## src/rtl/gpu_pkg.sv

```systemverilog
// Shared command codes and controller state encoding for the sprite blitter.
package gpu_pkg;

    localparam logic [3:0] CMD_CLEAR = 4'd0;
    localparam logic [3:0] CMD_DRAW  = 4'd1;

    typedef enum logic [3:0] {
        ST_IDLE,
        ST_CLEAR,
        ST_ROW,
        ST_RD_SPR,
        ST_RD_L,
        ST_WR_L,
        ST_RD_R,
        ST_WR_R,
        ST_FIN
    } state_t;

endpackage

```

## src/rtl/gpu_blit_if.sv

```systemverilog
// Command bundle from the CPU plus the shared RAM read/write ports.
// The blitter connects to the slave modport; the CPU/RAM side uses master.
interface gpu_blit_if #(
    parameter int ADDR_W = 12
);
    logic [3:0]        cmd;
    logic              cmd_valid;
    logic              cmd_ready;
    logic [ADDR_W-1:0] draw_offset;
    logic [3:0]        draw_len;
    logic [7:0]        draw_x;
    logic [7:0]        draw_y;
    logic              wrap_en;
    logic              collision;
    logic              done;
    logic              mem_rd;
    logic [ADDR_W-1:0] mem_rd_addr;
    logic [7:0]        mem_rd_data;
    logic              mem_rd_ack;
    logic              mem_wr;
    logic [ADDR_W-1:0] mem_wr_addr;
    logic [7:0]        mem_wr_data;

    modport master (
        output cmd, cmd_valid, draw_offset, draw_len, draw_x, draw_y, wrap_en,
        output mem_rd_data, mem_rd_ack,
        input  cmd_ready, collision, done,
        input  mem_rd, mem_rd_addr, mem_wr, mem_wr_addr, mem_wr_data
    );

    modport slave (
        input  cmd, cmd_valid, draw_offset, draw_len, draw_x, draw_y, wrap_en,
        input  mem_rd_data, mem_rd_ack,
        output cmd_ready, collision, done,
        output mem_rd, mem_rd_addr, mem_wr, mem_wr_addr, mem_wr_data
    );
endinterface

```

## src/rtl/gpu_row_merge.sv

```systemverilog
// Combinational XOR merge of one shifted sprite byte into a framebuffer byte.
module gpu_row_merge (
    input  logic [7:0] spr_i,
    input  logic [2:0] shift_i,
    input  logic [7:0] old_i,
    input  logic       right_i,
    output logic [7:0] new_o,
    output logic       coll_o
);
    logic [15:0] spread;
    logic [7:0]  part;

    // Upper byte of the spread is the left-column part, lower byte the spill-over.
    assign spread = {spr_i, 8'h00} >> shift_i;
    assign part   = right_i ? spread[7:0] : spread[15:8];
    assign new_o  = old_i ^ part;
    assign coll_o = |(old_i & part);

endmodule

```

## src/rtl/gpu_blit.sv

```systemverilog
// CHIP-8 style sprite engine: CLEAR and XOR DRAW into a byte-packed framebuffer
// held in shared RAM, with per-command clip/wrap and collision reporting.
module gpu_blit
    import gpu_pkg::*;
#(
    parameter int FB_W    = 64,
    parameter int FB_H    = 32,
    parameter int ADDR_W  = 12,
    parameter int FB_BASE = 'h100
) (
    input logic       clk,
    input logic       rst_n,
    gpu_blit_if.slave bus
);
    localparam int BPR = FB_W / 8;
    localparam logic [ADDR_W-1:0] CLR_LAST = ADDR_W'(FB_BASE + FB_H * BPR - 1);

    state_t            state_q;
    logic [ADDR_W-1:0] offset_q, rowBase_q, rdAddr_q, wrAddr_q;
    logic [3:0]        len_q, row_q;
    logic [7:0]        x0_q, y0_q, spr_q, wrData_q;
    logic              wrap_q, rd_q, wr_q, ready_q, done_q, coll_q;

    logic [8:0]        yrRaw, yrWrap;
    logic              rowClipped;
    logic [5:0]        colL, colRRaw, colR;
    logic              rightHit, needRight;
    logic [ADDR_W-1:0] leftAddr, rightAddr;
    logic [7:0]        mergeByte;
    logic              mergeColl, ackNow;

    // Screen row of the current sprite row; clipping ends the draw, wrapping folds it.
    assign yrRaw      = 9'(y0_q) + 9'(row_q);
    assign yrWrap     = 9'(int'(yrRaw) % FB_H);
    assign rowClipped = !wrap_q && (int'(yrRaw) >= FB_H);

    assign colL      = {1'b0, x0_q[7:3]};
    assign colRRaw   = colL + 6'd1;
    assign rightHit  = (colRRaw == 6'(BPR));
    assign colR      = rightHit ? 6'd0 : colRRaw;
    assign needRight = (x0_q[2:0] != 3'd0) && (!rightHit || wrap_q);
    assign leftAddr  = rowBase_q + ADDR_W'(colL);
    assign rightAddr = rowBase_q + ADDR_W'(colR);

    assign ackNow = rd_q && bus.mem_rd_ack;

    gpu_row_merge u_merge (
        .spr_i   (spr_q),
        .shift_i (x0_q[2:0]),
        .old_i   (bus.mem_rd_data),
        .right_i (state_q == ST_RD_R),
        .new_o   (mergeByte),
        .coll_o  (mergeColl)
    );

    // Single controller: every output comes straight from a register.
    always_ff @(posedge clk) begin
        if (!rst_n) begin
            state_q   <= ST_IDLE;
            offset_q  <= '0;
            rowBase_q <= '0;
            rdAddr_q  <= '0;
            wrAddr_q  <= '0;
            len_q     <= '0;
            row_q     <= '0;
            x0_q      <= '0;
            y0_q      <= '0;
            spr_q     <= '0;
            wrData_q  <= '0;
            wrap_q    <= 1'b0;
            rd_q      <= 1'b0;
            wr_q      <= 1'b0;
            ready_q   <= 1'b1;
            done_q    <= 1'b0;
            coll_q    <= 1'b0;
        end else begin
            done_q <= 1'b0;
            wr_q   <= 1'b0;
            case (state_q)
                ST_IDLE: begin
                    if (bus.cmd_valid && ready_q) begin
                        ready_q  <= 1'b0;
                        offset_q <= bus.draw_offset;
                        len_q    <= bus.draw_len;
                        x0_q     <= 8'(int'(bus.draw_x) % FB_W);
                        y0_q     <= 8'(int'(bus.draw_y) % FB_H);
                        wrap_q   <= bus.wrap_en;
                        row_q    <= '0;
                        case (bus.cmd)
                            CMD_CLEAR: begin
                                wr_q     <= 1'b1;
                                wrAddr_q <= ADDR_W'(FB_BASE);
                                wrData_q <= 8'h00;
                                state_q  <= ST_CLEAR;
                            end
                            CMD_DRAW: begin
                                coll_q <= 1'b0;
                                if (bus.draw_len == 4'd0) begin
                                    done_q  <= 1'b1;
                                    state_q <= ST_FIN;
                                end else begin
                                    state_q <= ST_ROW;
                                end
                            end
                            default: begin
                                done_q  <= 1'b1;
                                state_q <= ST_FIN;
                            end
                        endcase
                    end
                end
                ST_CLEAR: begin
                    if (wrAddr_q == CLR_LAST) begin
                        done_q  <= 1'b1;
                        state_q <= ST_FIN;
                    end else begin
                        wr_q     <= 1'b1;
                        wrAddr_q <= wrAddr_q + 1'b1;
                    end
                end
                ST_ROW: begin
                    if (row_q == len_q || rowClipped) begin
                        done_q  <= 1'b1;
                        state_q <= ST_FIN;
                    end else begin
                        rowBase_q <= ADDR_W'(FB_BASE + int'(yrWrap) * BPR);
                        rd_q      <= 1'b1;
                        rdAddr_q  <= offset_q + ADDR_W'(row_q);
                        state_q   <= ST_RD_SPR;
                    end
                end
                ST_RD_SPR: begin
                    if (ackNow) begin
                        spr_q   <= bus.mem_rd_data;
                        rd_q    <= 1'b0;
                        state_q <= ST_RD_L;
                    end
                end
                // First cycle here is the mandatory gap between reads; then issue and wait.
                ST_RD_L: begin
                    if (!rd_q) begin
                        rd_q     <= 1'b1;
                        rdAddr_q <= leftAddr;
                    end else if (ackNow) begin
                        rd_q     <= 1'b0;
                        wr_q     <= 1'b1;
                        wrAddr_q <= leftAddr;
                        wrData_q <= mergeByte;
                        coll_q   <= coll_q | mergeColl;
                        state_q  <= ST_WR_L;
                    end
                end
                ST_WR_L: begin
                    if (needRight) begin
                        rd_q     <= 1'b1;
                        rdAddr_q <= rightAddr;
                        state_q  <= ST_RD_R;
                    end else begin
                        row_q   <= row_q + 4'd1;
                        state_q <= ST_ROW;
                    end
                end
                ST_RD_R: begin
                    if (ackNow) begin
                        rd_q     <= 1'b0;
                        wr_q     <= 1'b1;
                        wrAddr_q <= rightAddr;
                        wrData_q <= mergeByte;
                        coll_q   <= coll_q | mergeColl;
                        state_q  <= ST_WR_R;
                    end
                end
                ST_WR_R: begin
                    row_q   <= row_q + 4'd1;
                    state_q <= ST_ROW;
                end
                ST_FIN: begin
                    ready_q <= 1'b1;
                    state_q <= ST_IDLE;
                end
                default: begin
                    ready_q <= 1'b1;
                    state_q <= ST_IDLE;
                end
            endcase
        end
    end

    assign bus.cmd_ready   = ready_q;
    assign bus.collision   = coll_q;
    assign bus.done        = done_q;
    assign bus.mem_rd      = rd_q;
    assign bus.mem_rd_addr = rdAddr_q;
    assign bus.mem_wr      = wr_q;
    assign bus.mem_wr_addr = wrAddr_q;
    assign bus.mem_wr_data = wrData_q;

endmodule
```

## src/flat_wrapper.sv

```systemverilog
// flat-port wrapper written by rule: the top's interface ports become plain ports
module gpu_blit_flat import gpu_pkg::*;
#(
    parameter int FB_W    = 64,
    parameter int FB_H    = 32,
    parameter int ADDR_W  = 12,
    parameter int FB_BASE = 'h100
)
  (clk, rst_n, bus_cmd, bus_cmd_valid, bus_draw_offset, bus_draw_len, bus_draw_x, bus_draw_y, bus_wrap_en, bus_mem_rd_data, bus_mem_rd_ack, bus_cmd_ready, bus_collision, bus_done, bus_mem_rd, bus_mem_rd_addr, bus_mem_wr, bus_mem_wr_addr, bus_mem_wr_data);
  gpu_blit_if #(.ADDR_W(ADDR_W)) bus_i ();
  input logic clk;
  input logic rst_n;
  input wire logic [$bits(bus_i.cmd)-1:0] bus_cmd;
  input wire logic [$bits(bus_i.cmd_valid)-1:0] bus_cmd_valid;
  input wire logic [$bits(bus_i.draw_offset)-1:0] bus_draw_offset;
  input wire logic [$bits(bus_i.draw_len)-1:0] bus_draw_len;
  input wire logic [$bits(bus_i.draw_x)-1:0] bus_draw_x;
  input wire logic [$bits(bus_i.draw_y)-1:0] bus_draw_y;
  input wire logic [$bits(bus_i.wrap_en)-1:0] bus_wrap_en;
  input wire logic [$bits(bus_i.mem_rd_data)-1:0] bus_mem_rd_data;
  input wire logic [$bits(bus_i.mem_rd_ack)-1:0] bus_mem_rd_ack;
  output wire logic [$bits(bus_i.cmd_ready)-1:0] bus_cmd_ready;
  output wire logic [$bits(bus_i.collision)-1:0] bus_collision;
  output wire logic [$bits(bus_i.done)-1:0] bus_done;
  output wire logic [$bits(bus_i.mem_rd)-1:0] bus_mem_rd;
  output wire logic [$bits(bus_i.mem_rd_addr)-1:0] bus_mem_rd_addr;
  output wire logic [$bits(bus_i.mem_wr)-1:0] bus_mem_wr;
  output wire logic [$bits(bus_i.mem_wr_addr)-1:0] bus_mem_wr_addr;
  output wire logic [$bits(bus_i.mem_wr_data)-1:0] bus_mem_wr_data;
  assign bus_i.cmd = bus_cmd;
  assign bus_i.cmd_valid = bus_cmd_valid;
  assign bus_i.draw_offset = bus_draw_offset;
  assign bus_i.draw_len = bus_draw_len;
  assign bus_i.draw_x = bus_draw_x;
  assign bus_i.draw_y = bus_draw_y;
  assign bus_i.wrap_en = bus_wrap_en;
  assign bus_i.mem_rd_data = bus_mem_rd_data;
  assign bus_i.mem_rd_ack = bus_mem_rd_ack;
  assign bus_cmd_ready = bus_i.cmd_ready;
  assign bus_collision = bus_i.collision;
  assign bus_done = bus_i.done;
  assign bus_mem_rd = bus_i.mem_rd;
  assign bus_mem_rd_addr = bus_i.mem_rd_addr;
  assign bus_mem_wr = bus_i.mem_wr;
  assign bus_mem_wr_addr = bus_i.mem_wr_addr;
  assign bus_mem_wr_data = bus_i.mem_wr_data;
  gpu_blit #(.FB_W(FB_W), .FB_H(FB_H), .ADDR_W(ADDR_W), .FB_BASE(FB_BASE)) u_core (.clk(clk), .rst_n(rst_n), .bus(bus_i));
endmodule
```

## config.mk

```make
export PLATFORM = asap7
export DESIGN_NAME = gpu_blit_flat
export DESIGN_NICKNAME = d
export VERILOG_FILES = /design/src/rtl/gpu_pkg.sv /design/src/rtl/gpu_blit_if.sv /design/src/rtl/gpu_row_merge.sv /design/src/rtl/gpu_blit.sv /design/src/flat_wrapper.sv
export SDC_FILE = /design/constraint.sdc
export NUM_CORES = 1
export LEC_CHECK = 0
export BUFFER_PORTS_ARGS = -buffer_cell BUFx2_ASAP7_75t_R
export CORE_ASPECT_RATIO = 1.5
export CORE_MARGIN = 0.75
export CORE_UTILIZATION = 45
export CORNER = TC
export DETAILED_ROUTE_END_ITERATION = 12
export GPL_TIMING_DRIVEN = 0
export PLACE_DENSITY = 0.75
export SETUP_SLACK_MARGIN = 50.0
export SLEW_MARGIN = 20
export SYNTH_ARGS = -nofsm -noshare
export SYNTH_HDL_FRONTEND = slang
export SYNTH_SLANG_ARGS = --single-unit
```

## constraint.sdc

```tcl
# times in ps, capacitances in fF
create_clock -name clk -period 450 [get_ports clk]
set_clock_uncertainty 5 [all_clocks]
set_input_delay 90 -clock clk [delete_from_list [all_inputs] [get_ports clk]]
set_output_delay 90 -clock clk [all_outputs]
set_load 5 [all_outputs]
```

==> results_dict.tcl, run 1 <==
set metrics [dict create \
    nets 752 \
    fp.dieW_um 12.0 \
    cts_tree "built" \
    place.detailed.hpwl_um 1360 \
    r2r_start "u_core.row_q[0]" \
    setup-violations-final 0 \
    post-synth-top-area-cell "DFFHQNx1" \
    power.density_nw_per_um2 12900 \
    sw_frac_of_total_pct 39.5 \
    crit_start "u_core.row_q[0]" \
    cp_top_family "simple AND/OR/NAND/NOR gates" \
    p_leak_nw 80.1 \
    row_count 58 \
    crit_path_end "u_core.bus.mem_rd_addr[11]" \
    worstPathArrival_ps 438 \
    dr.pass1.iters 4 \
    min_period_ps 386 \
    initial_core_util_pct 45.6 \
    numPortBuffers 80 \
    worst_hold_path_type "primary input to flop" \
    final_area_um2 86.9 \
    grt_setup_unrepaired "false" \
    r2r_slack_ps 64 \
    power.net_switching_w 0.000443 \
    cts.sinks 87 \
    routed_wl_um 1720 \
    tightestPinTransition_ps 71.9 \
    end_kind "flop" \
    layout_commonest_cell "BUFx2" \
    hold_violations 0 \
    place.gp.congestion 0.591 \
    syn_avg_cell_area_um2 0.123 \
    slew_headroom_pct 77.5 \
    period_share_pct 85.8 \
    reg2regPathDepth 10 \
    clock_latency_ps 67 \
    ys_seq_area_share_pct 33.9 \
    combPwrFrac_pct 51.7 \
    final_antenna_net_count 0 \
    fin_tns_setup_ps 0 \
    grtUsageTotal_pct 10.0 \
    core_area_um2 164 \
    cts_buffers 9 \
    grt_pass1_wl_um 2710 \
    status "finished clean" \
    synth_cell_type_count 35 \
    required_ps 502 \
    cts_max_level 3 \
    drv_slew 0 \
    synth-seq-cells 87 \
    cp_cell_sequence "BUFx6f > NOR2x2 > FAx1 > OA22x2 > AO221x1 > OR5x1 > OR3x1 > XOR2x2 > AO21x1 > AND3x1" \
    cts.path.max_buffers 2 \
    pwr-share-clk_pct 14.2 \
    first_iter_violations 187 \
    ir_drop_mv 4.09 \
    critPathKind "flop to flop" \
    yosys_warnings 1 \
    fmax_mhz 2590 \
    die_y_um 17.3 \
    wire_per_inst_um 2.10 \
    layout_common_cells "120 x BUFx2, 87 x DFFHQNx1, 79 x INVx1" \
    worst-path-stages 10 \
    critical_path_peak_fanout 9 \
    die_area_um2 208 \
    overflow 0 \
    r2r-end "u_core.bus.mem_rd_addr[11]" \
    power_frac_seq_pct 34.1 \
    vias 5957 \
    syn-num-nets 659 \
    layout-drive-gt1-share_pct 44.7 \
    critPathSlowestCell "DFFHQNx1" \
    grt_max_degree 17 \
    synthesis.area_um2 74.8 \
    maxCapViolations 0 \
    synth_area_leaders "DFFHQNx1 34%, OA211x2 11%, NAND2x1 6.9%" \
    grt_pass1_vias 5633 \
    ios 86 \
    crit_path_max_incr_delay_ps 58 \
    postSynthCellCount 606 \
    fillers 857 \
    drt-vias-per-instance 7.26 \
    clock-root-buffer "BUFx4" \
    dpl_cell_area_um2 84.2 \
    area_growth_pct 16.1 \
    worst-path-buf-inv 1 \
    drc 0 \
    intPower_w 0.000678 \
    clkTransAtPathRegs_ps 33 \
    netlist.area_leader.share_pct 33.9 \
    diodes 0 \
    cp-start-kind "flop" \
]
[stage by stage]
stage | cells | utilization (%) | power [W] | worst slack (ps) | hold WS, ps
after global placement | 802 | 51.3 | 0.000960 | 34.2 | 61.2
after floorplan | 606 | - | 0.000871 | 49.7 | 59.4
after CTS | 820 | 52.9 | 0.00112 | 57.1 | 44.1
final | 820 | 52.9 | 0.00112 | 64.0 | 43.9
after global routing | 820 | 52.9 | 0.00116 | 51.5 | 39.4
after detailed placement | 802 | 51.3 | 0.000965 | 31.0 | 61.6
[sequential cells by signal, summed over array words and instances, names as in the netlist, 4 cells and up]
register                cells
u_core.offset_q            12
u_core.len_q                4
u_core.x0_q                 6
u_core.bus.mem_wr_addr     12
u_core.bus.mem_rd_addr     12
u_core.rowBase_q            6
u_core.state_q              4
u_core.row_q                4
u_core.spr_q                8
u_core.y0_q                 5
u_core.bus.mem_wr_data      8
[synthesized netlist by cell type, drive strengths merged]
| library cell | instances |
|---|---|
| NOR3 | 2 |
| AOI21 | 7 |
| AO21 | 30 |
| MAJ | 4 |
| INV | 80 |
| AND4 | 9 |
| AO221 | 10 |
| AO32 | 20 |
| OA211 | 72 |
| OAI22 | 1 |
| AO22 | 2 |
| OR5 | 3 |
| OR3 | 20 |
| OA31 | 1 |
| BUF | 43 |
| AO33 | 4 |
| AOI211 | 1 |
| AND3 | 26 |
| OR2 | 12 |
| DFFHQN | 87 |
| AOI22 | 1 |
| AOI221 | 1 |
| NAND2 | 59 |
| OAI21 | 8 |
| XOR2 | 17 |
| OA21 | 12 |
| AND2 | 33 |
| XNOR2 | 13 |
| NOR2 | 12 |
| OR4 | 11 |
| FA | 4 |
| OA22 | 1 |
[worst min-delay path by stage]
stage,slack (ps),from,depth (start not counted),end
2_1_floorplan,59,u_core.bus.mem_rd_addr[6],2,u_core.bus.mem_rd_addr[6]
3_3_place_gp,61,u_core.bus.mem_rd_addr[11],2,u_core.bus.mem_rd_addr[11]
3_5_place_dp,62,u_core.bus.mem_rd_addr[8],2,u_core.bus.mem_rd_addr[8]
4_1_cts,44,bus_draw_offset[10],2,u_core.offset_q[10]
5_1_grt,39,bus_draw_offset[5],2,u_core.offset_q[5]
6_report,44,bus_draw_offset[5],2,u_core.offset_q[5]
[what timing repair did]
action                                  4_1_cts  5_1_grt
gates resized for setup                       0        2
pin swaps                                     2        0
setup buffers                                 2        0
hold buffers                                  0        0
endpoints found under the setup margin        1        2
[metal layers]
metal  global-route usage [%]  wire length (um)  share of wire (%)  up-vias
M7                          0                 0                  0        -
M6                          0                 2               0.12        0
M5                       3.29                63                3.7        3
M4                       1.81               139                8.1       62
M3                       23.2               950                 55      410
M2                       19.9               568                 33     3181
M1                          -                 -                  -     2301
[layout make-up]
cell class	count	area, um^2	area share (%)
plain buffers	43	3.37	3.88
repair buffers	82	6.01	6.92
well taps	116	3.38	3.89
flip-flops and latches	87	25.4	29.2
clock buffers	11	1.43	1.65
multi-input cells	396	42.8	49.3
clock inverters	5	0.977	1.12
inverters	80	3.51	4.05
[power by group through the flow]
stage          Clock, W  Sequential, W  Combinational (W)
3_3_place_gp          0       0.000393           0.000566
2_1_floorplan         0       0.000388           0.000483
3_5_place_dp          0       0.000394           0.000571
5_1_grt        0.000167       0.000387           0.000602
6_report       0.000159       0.000383           0.000579
4_1_cts        0.000159       0.000383           0.000574
[cells by family (layout without fill, tap and decap cells)]
kind of cell             after synthesis  count (layout)  synth area share (%)
adder cells (fa/ha/maj)                8               8                  1.79
XOR/XNOR                              30              30                  6.43
AND/OR/NAND/NOR                      187             187                  22.6
AO/OA/AOI/OAI                        171             171                  26.3
buffers and inverters                123             221                  8.98
flip-flops                            87              87                  33.9
(Power assumes the default switching activity.)
==> inputs of run 2 (changes only) <==
--- a/config.mk
+++ b/config.mk
@@ -6,13 +6,12 @@
 export NUM_CORES = 1
 export LEC_CHECK = 0
 export BUFFER_PORTS_ARGS = -buffer_cell BUFx2_ASAP7_75t_R
-export CORE_ASPECT_RATIO = 1.5
 export CORE_MARGIN = 0.75
-export CORE_UTILIZATION = 45
+export CORE_UTILIZATION = 58
 export CORNER = TC
 export DETAILED_ROUTE_END_ITERATION = 12
 export GPL_TIMING_DRIVEN = 0
-export PLACE_DENSITY = 0.75
+export PLACE_DENSITY = 0.9
 export SETUP_SLACK_MARGIN = 50.0
 export SLEW_MARGIN = 20
 export SYNTH_ARGS = -nofsm -noshare
==> run 2 against run 1 <==
  * Core utilization is 16 points higher
  * Combinational power barely moved
  * Register-to-register slack worse by 5 ps
  * Count of clock-buffer cells in the layout is the same
  * Clock power is 19% higher
  * Maximum frequency decreased by 1.2%
  * Cell count is 4.1% lower
  * Setup slack got worse by 4.6 ps
  * Critical endpoint unchanged
==> results_dict.tcl, run 2 (synthesized netlist as in run 1, its figures left out) <==
set metrics [dict create \
    grtUsageTotal_pct 12.9 \
    m2_length_um 575 \
    dp_slack_ps 33.4 \
    postCtsHoldBufs 0 \
    instances_no_fill 786 \
    sw_frac_of_total_pct 39.5 \
    die_y_um 12.9 \
    grt_pass1_vias 5785 \
    layout_common_cells "119 x BUFx2, 87 x DFFHQNx1, 79 x INVx1" \
    cts_buffers 9 \
    finalWorstSetupSlack_ps 59.4 \
    power.net_switching_w 0.000456 \
    wl_m4_um 242 \
    first_iter_violations 189 \
    tightestPinTransition_ps 72.9 \
    power.density_nw_per_um2 13400 \
    end_kind "flop" \
    drc 0 \
    clock_latency_ps 70 \
    fin_tns_setup_ps 0 \
    fillers 627 \
    setup-violations-final 0 \
    fmax_mhz 2560 \
    nets 752 \
    drt-vias-per-instance 7.81 \
    clkTransAtPathRegs_ps 33 \
    worstPathArrival_ps 442 \
    numPortBuffers 80 \
    ios 86 \
    cts.sinks 87 \
    min_period_ps 391 \
    grt_setup_unrepaired "true" \
    vias 6135 \
    place.detailed.hpwl_um 1300 \
    cp-start-kind "flop" \
    core_area_um2 126 \
    critical_path_peak_fanout 9 \
    ir_drop_mv 3.90 \
    initial_core_util_pct 59.6 \
    combPwrFrac_pct 50.4 \
    cts.path.max_buffers 2 \
    required_ps 502 \
    hold_ws_ps 42.0 \
    intPower_w 0.000699 \
    critPathKind "flop to flop" \
    die_area_um2 165 \
    overflow 0 \
    grt_pass1_wl_um 2690 \
    row_count 41 \
    place.gp.congestion 0.594 \
    power_frac_seq_pct 33.2 \
    cts_max_level 3 \
    hold_violations 0 \
    worst_hold_path_type "primary input to flop" \
    layout_commonest_cell "BUFx2" \
    area_growth_pct 15.6 \
    dpl.cell_count 768 \
    drv_slew 0 \
    final_antenna_net_count 0 \
    routed_wl_um 1730 \
    wire_per_inst_um 2.20 \
    grt_max_degree 19 \
    period_share_pct 86.8 \
    slew_headroom_pct 77.2 \
    cts_tree "built" \
    fp.dieW_um 12.9 \
    pwr-share-clk_pct 16.4 \
    dr.pass1.iters 4 \
    status "finished clean" \
    diodes 0 \
    p_leak_nw 80.9 \
    layout-drive-gt1-share_pct 44.9 \
    clock-root-buffer "BUFx4" \
    route.m3.wl_um 854 \
    maxCapViolations 0 \
]
[run 2: per-stage QoR]
| stage | util [%] | instance area, um^2 | power, W |
|---|---|---|---|
| global route | 68.9 | 86.5 | 0.00119 |
| detailed placement | 66.3 | 83.2 | 0.000964 |
| global placement | 66.3 | 83.2 | 0.000955 |
| floorplan | - | 75.0 | 0.000871 |
| finish | 68.9 | 86.5 | 0.00115 |
| CTS | 68.8 | 86.4 | 0.00115 |
[run 2: worst max-delay path: stages (launching register included)]
cell	delay, ps
DFFHQNx1	58
BUFx6f	27
NOR2x2	13
FAx1	28
OA22x2	36
AO221x1	43
OR5x1	56
OR3x1	36
XOR2x2	35
AO21x1	18
AND3x1	24
[run 2: area by class of cell]
type                       instances  area (um^2)  area share (%)
clock inverter                     5         1.24            1.43
multi-input combinational        396         42.9            49.6
timing repair buffer              82         6.01            6.95
clock buffer                      11         1.79            2.07
sequential                        87         25.4            29.3
tap                               82         2.39            2.76
buffer                            43         3.31            3.83
inverter                          80         3.51            4.06
[run 2: routing by layer]
metal / part of all wire [%] / GRT usage [%]
M7: 0 / 0
M6: 0.12 / 0
M5: 3.2 / 3.64
M4: 14 / 3.28
M3: 49 / 27.0
M2: 33 / 28.8
[run 2: final timing paths]
check	from	to	slack, ps	depth (start not counted)
setup reg to reg	u_core.row_q[0]	u_core.bus.mem_rd_addr[11]	59	10
hold reg to reg	u_core.bus.mem_rd_addr[11]	u_core.bus.mem_rd_addr[11]	60	2
setup / recovery	u_core.row_q[0]	u_core.bus.mem_rd_addr[11]	59	10
hold / removal	bus_draw_y[0]	u_core.y0_q[0]	42	2
[run 2: what timing repair did]
action | CTS | global route
endpoints found under the setup margin | 1 | 7
pin swaps | 2 | 0
setup buffers | 2 | 0
gates resized for setup | 0 | 2
hold endpoints to repair | 0 | 0
[run 2: power groups by stage]
stage / sequential, W / clock [W] / combinational (W)
4_1_cts: 0.000383 / 0.000188 / 0.000574
6_report: 0.000384 / 0.000189 / 0.000582
2_1_floorplan: 0.000388 / 0 / 0.000483
3_3_place_gp: 0.000393 / 0 / 0.000561
5_1_grt: 0.000387 / 0.000195 / 0.000603
3_5_place_dp: 0.000395 / 0 / 0.000570
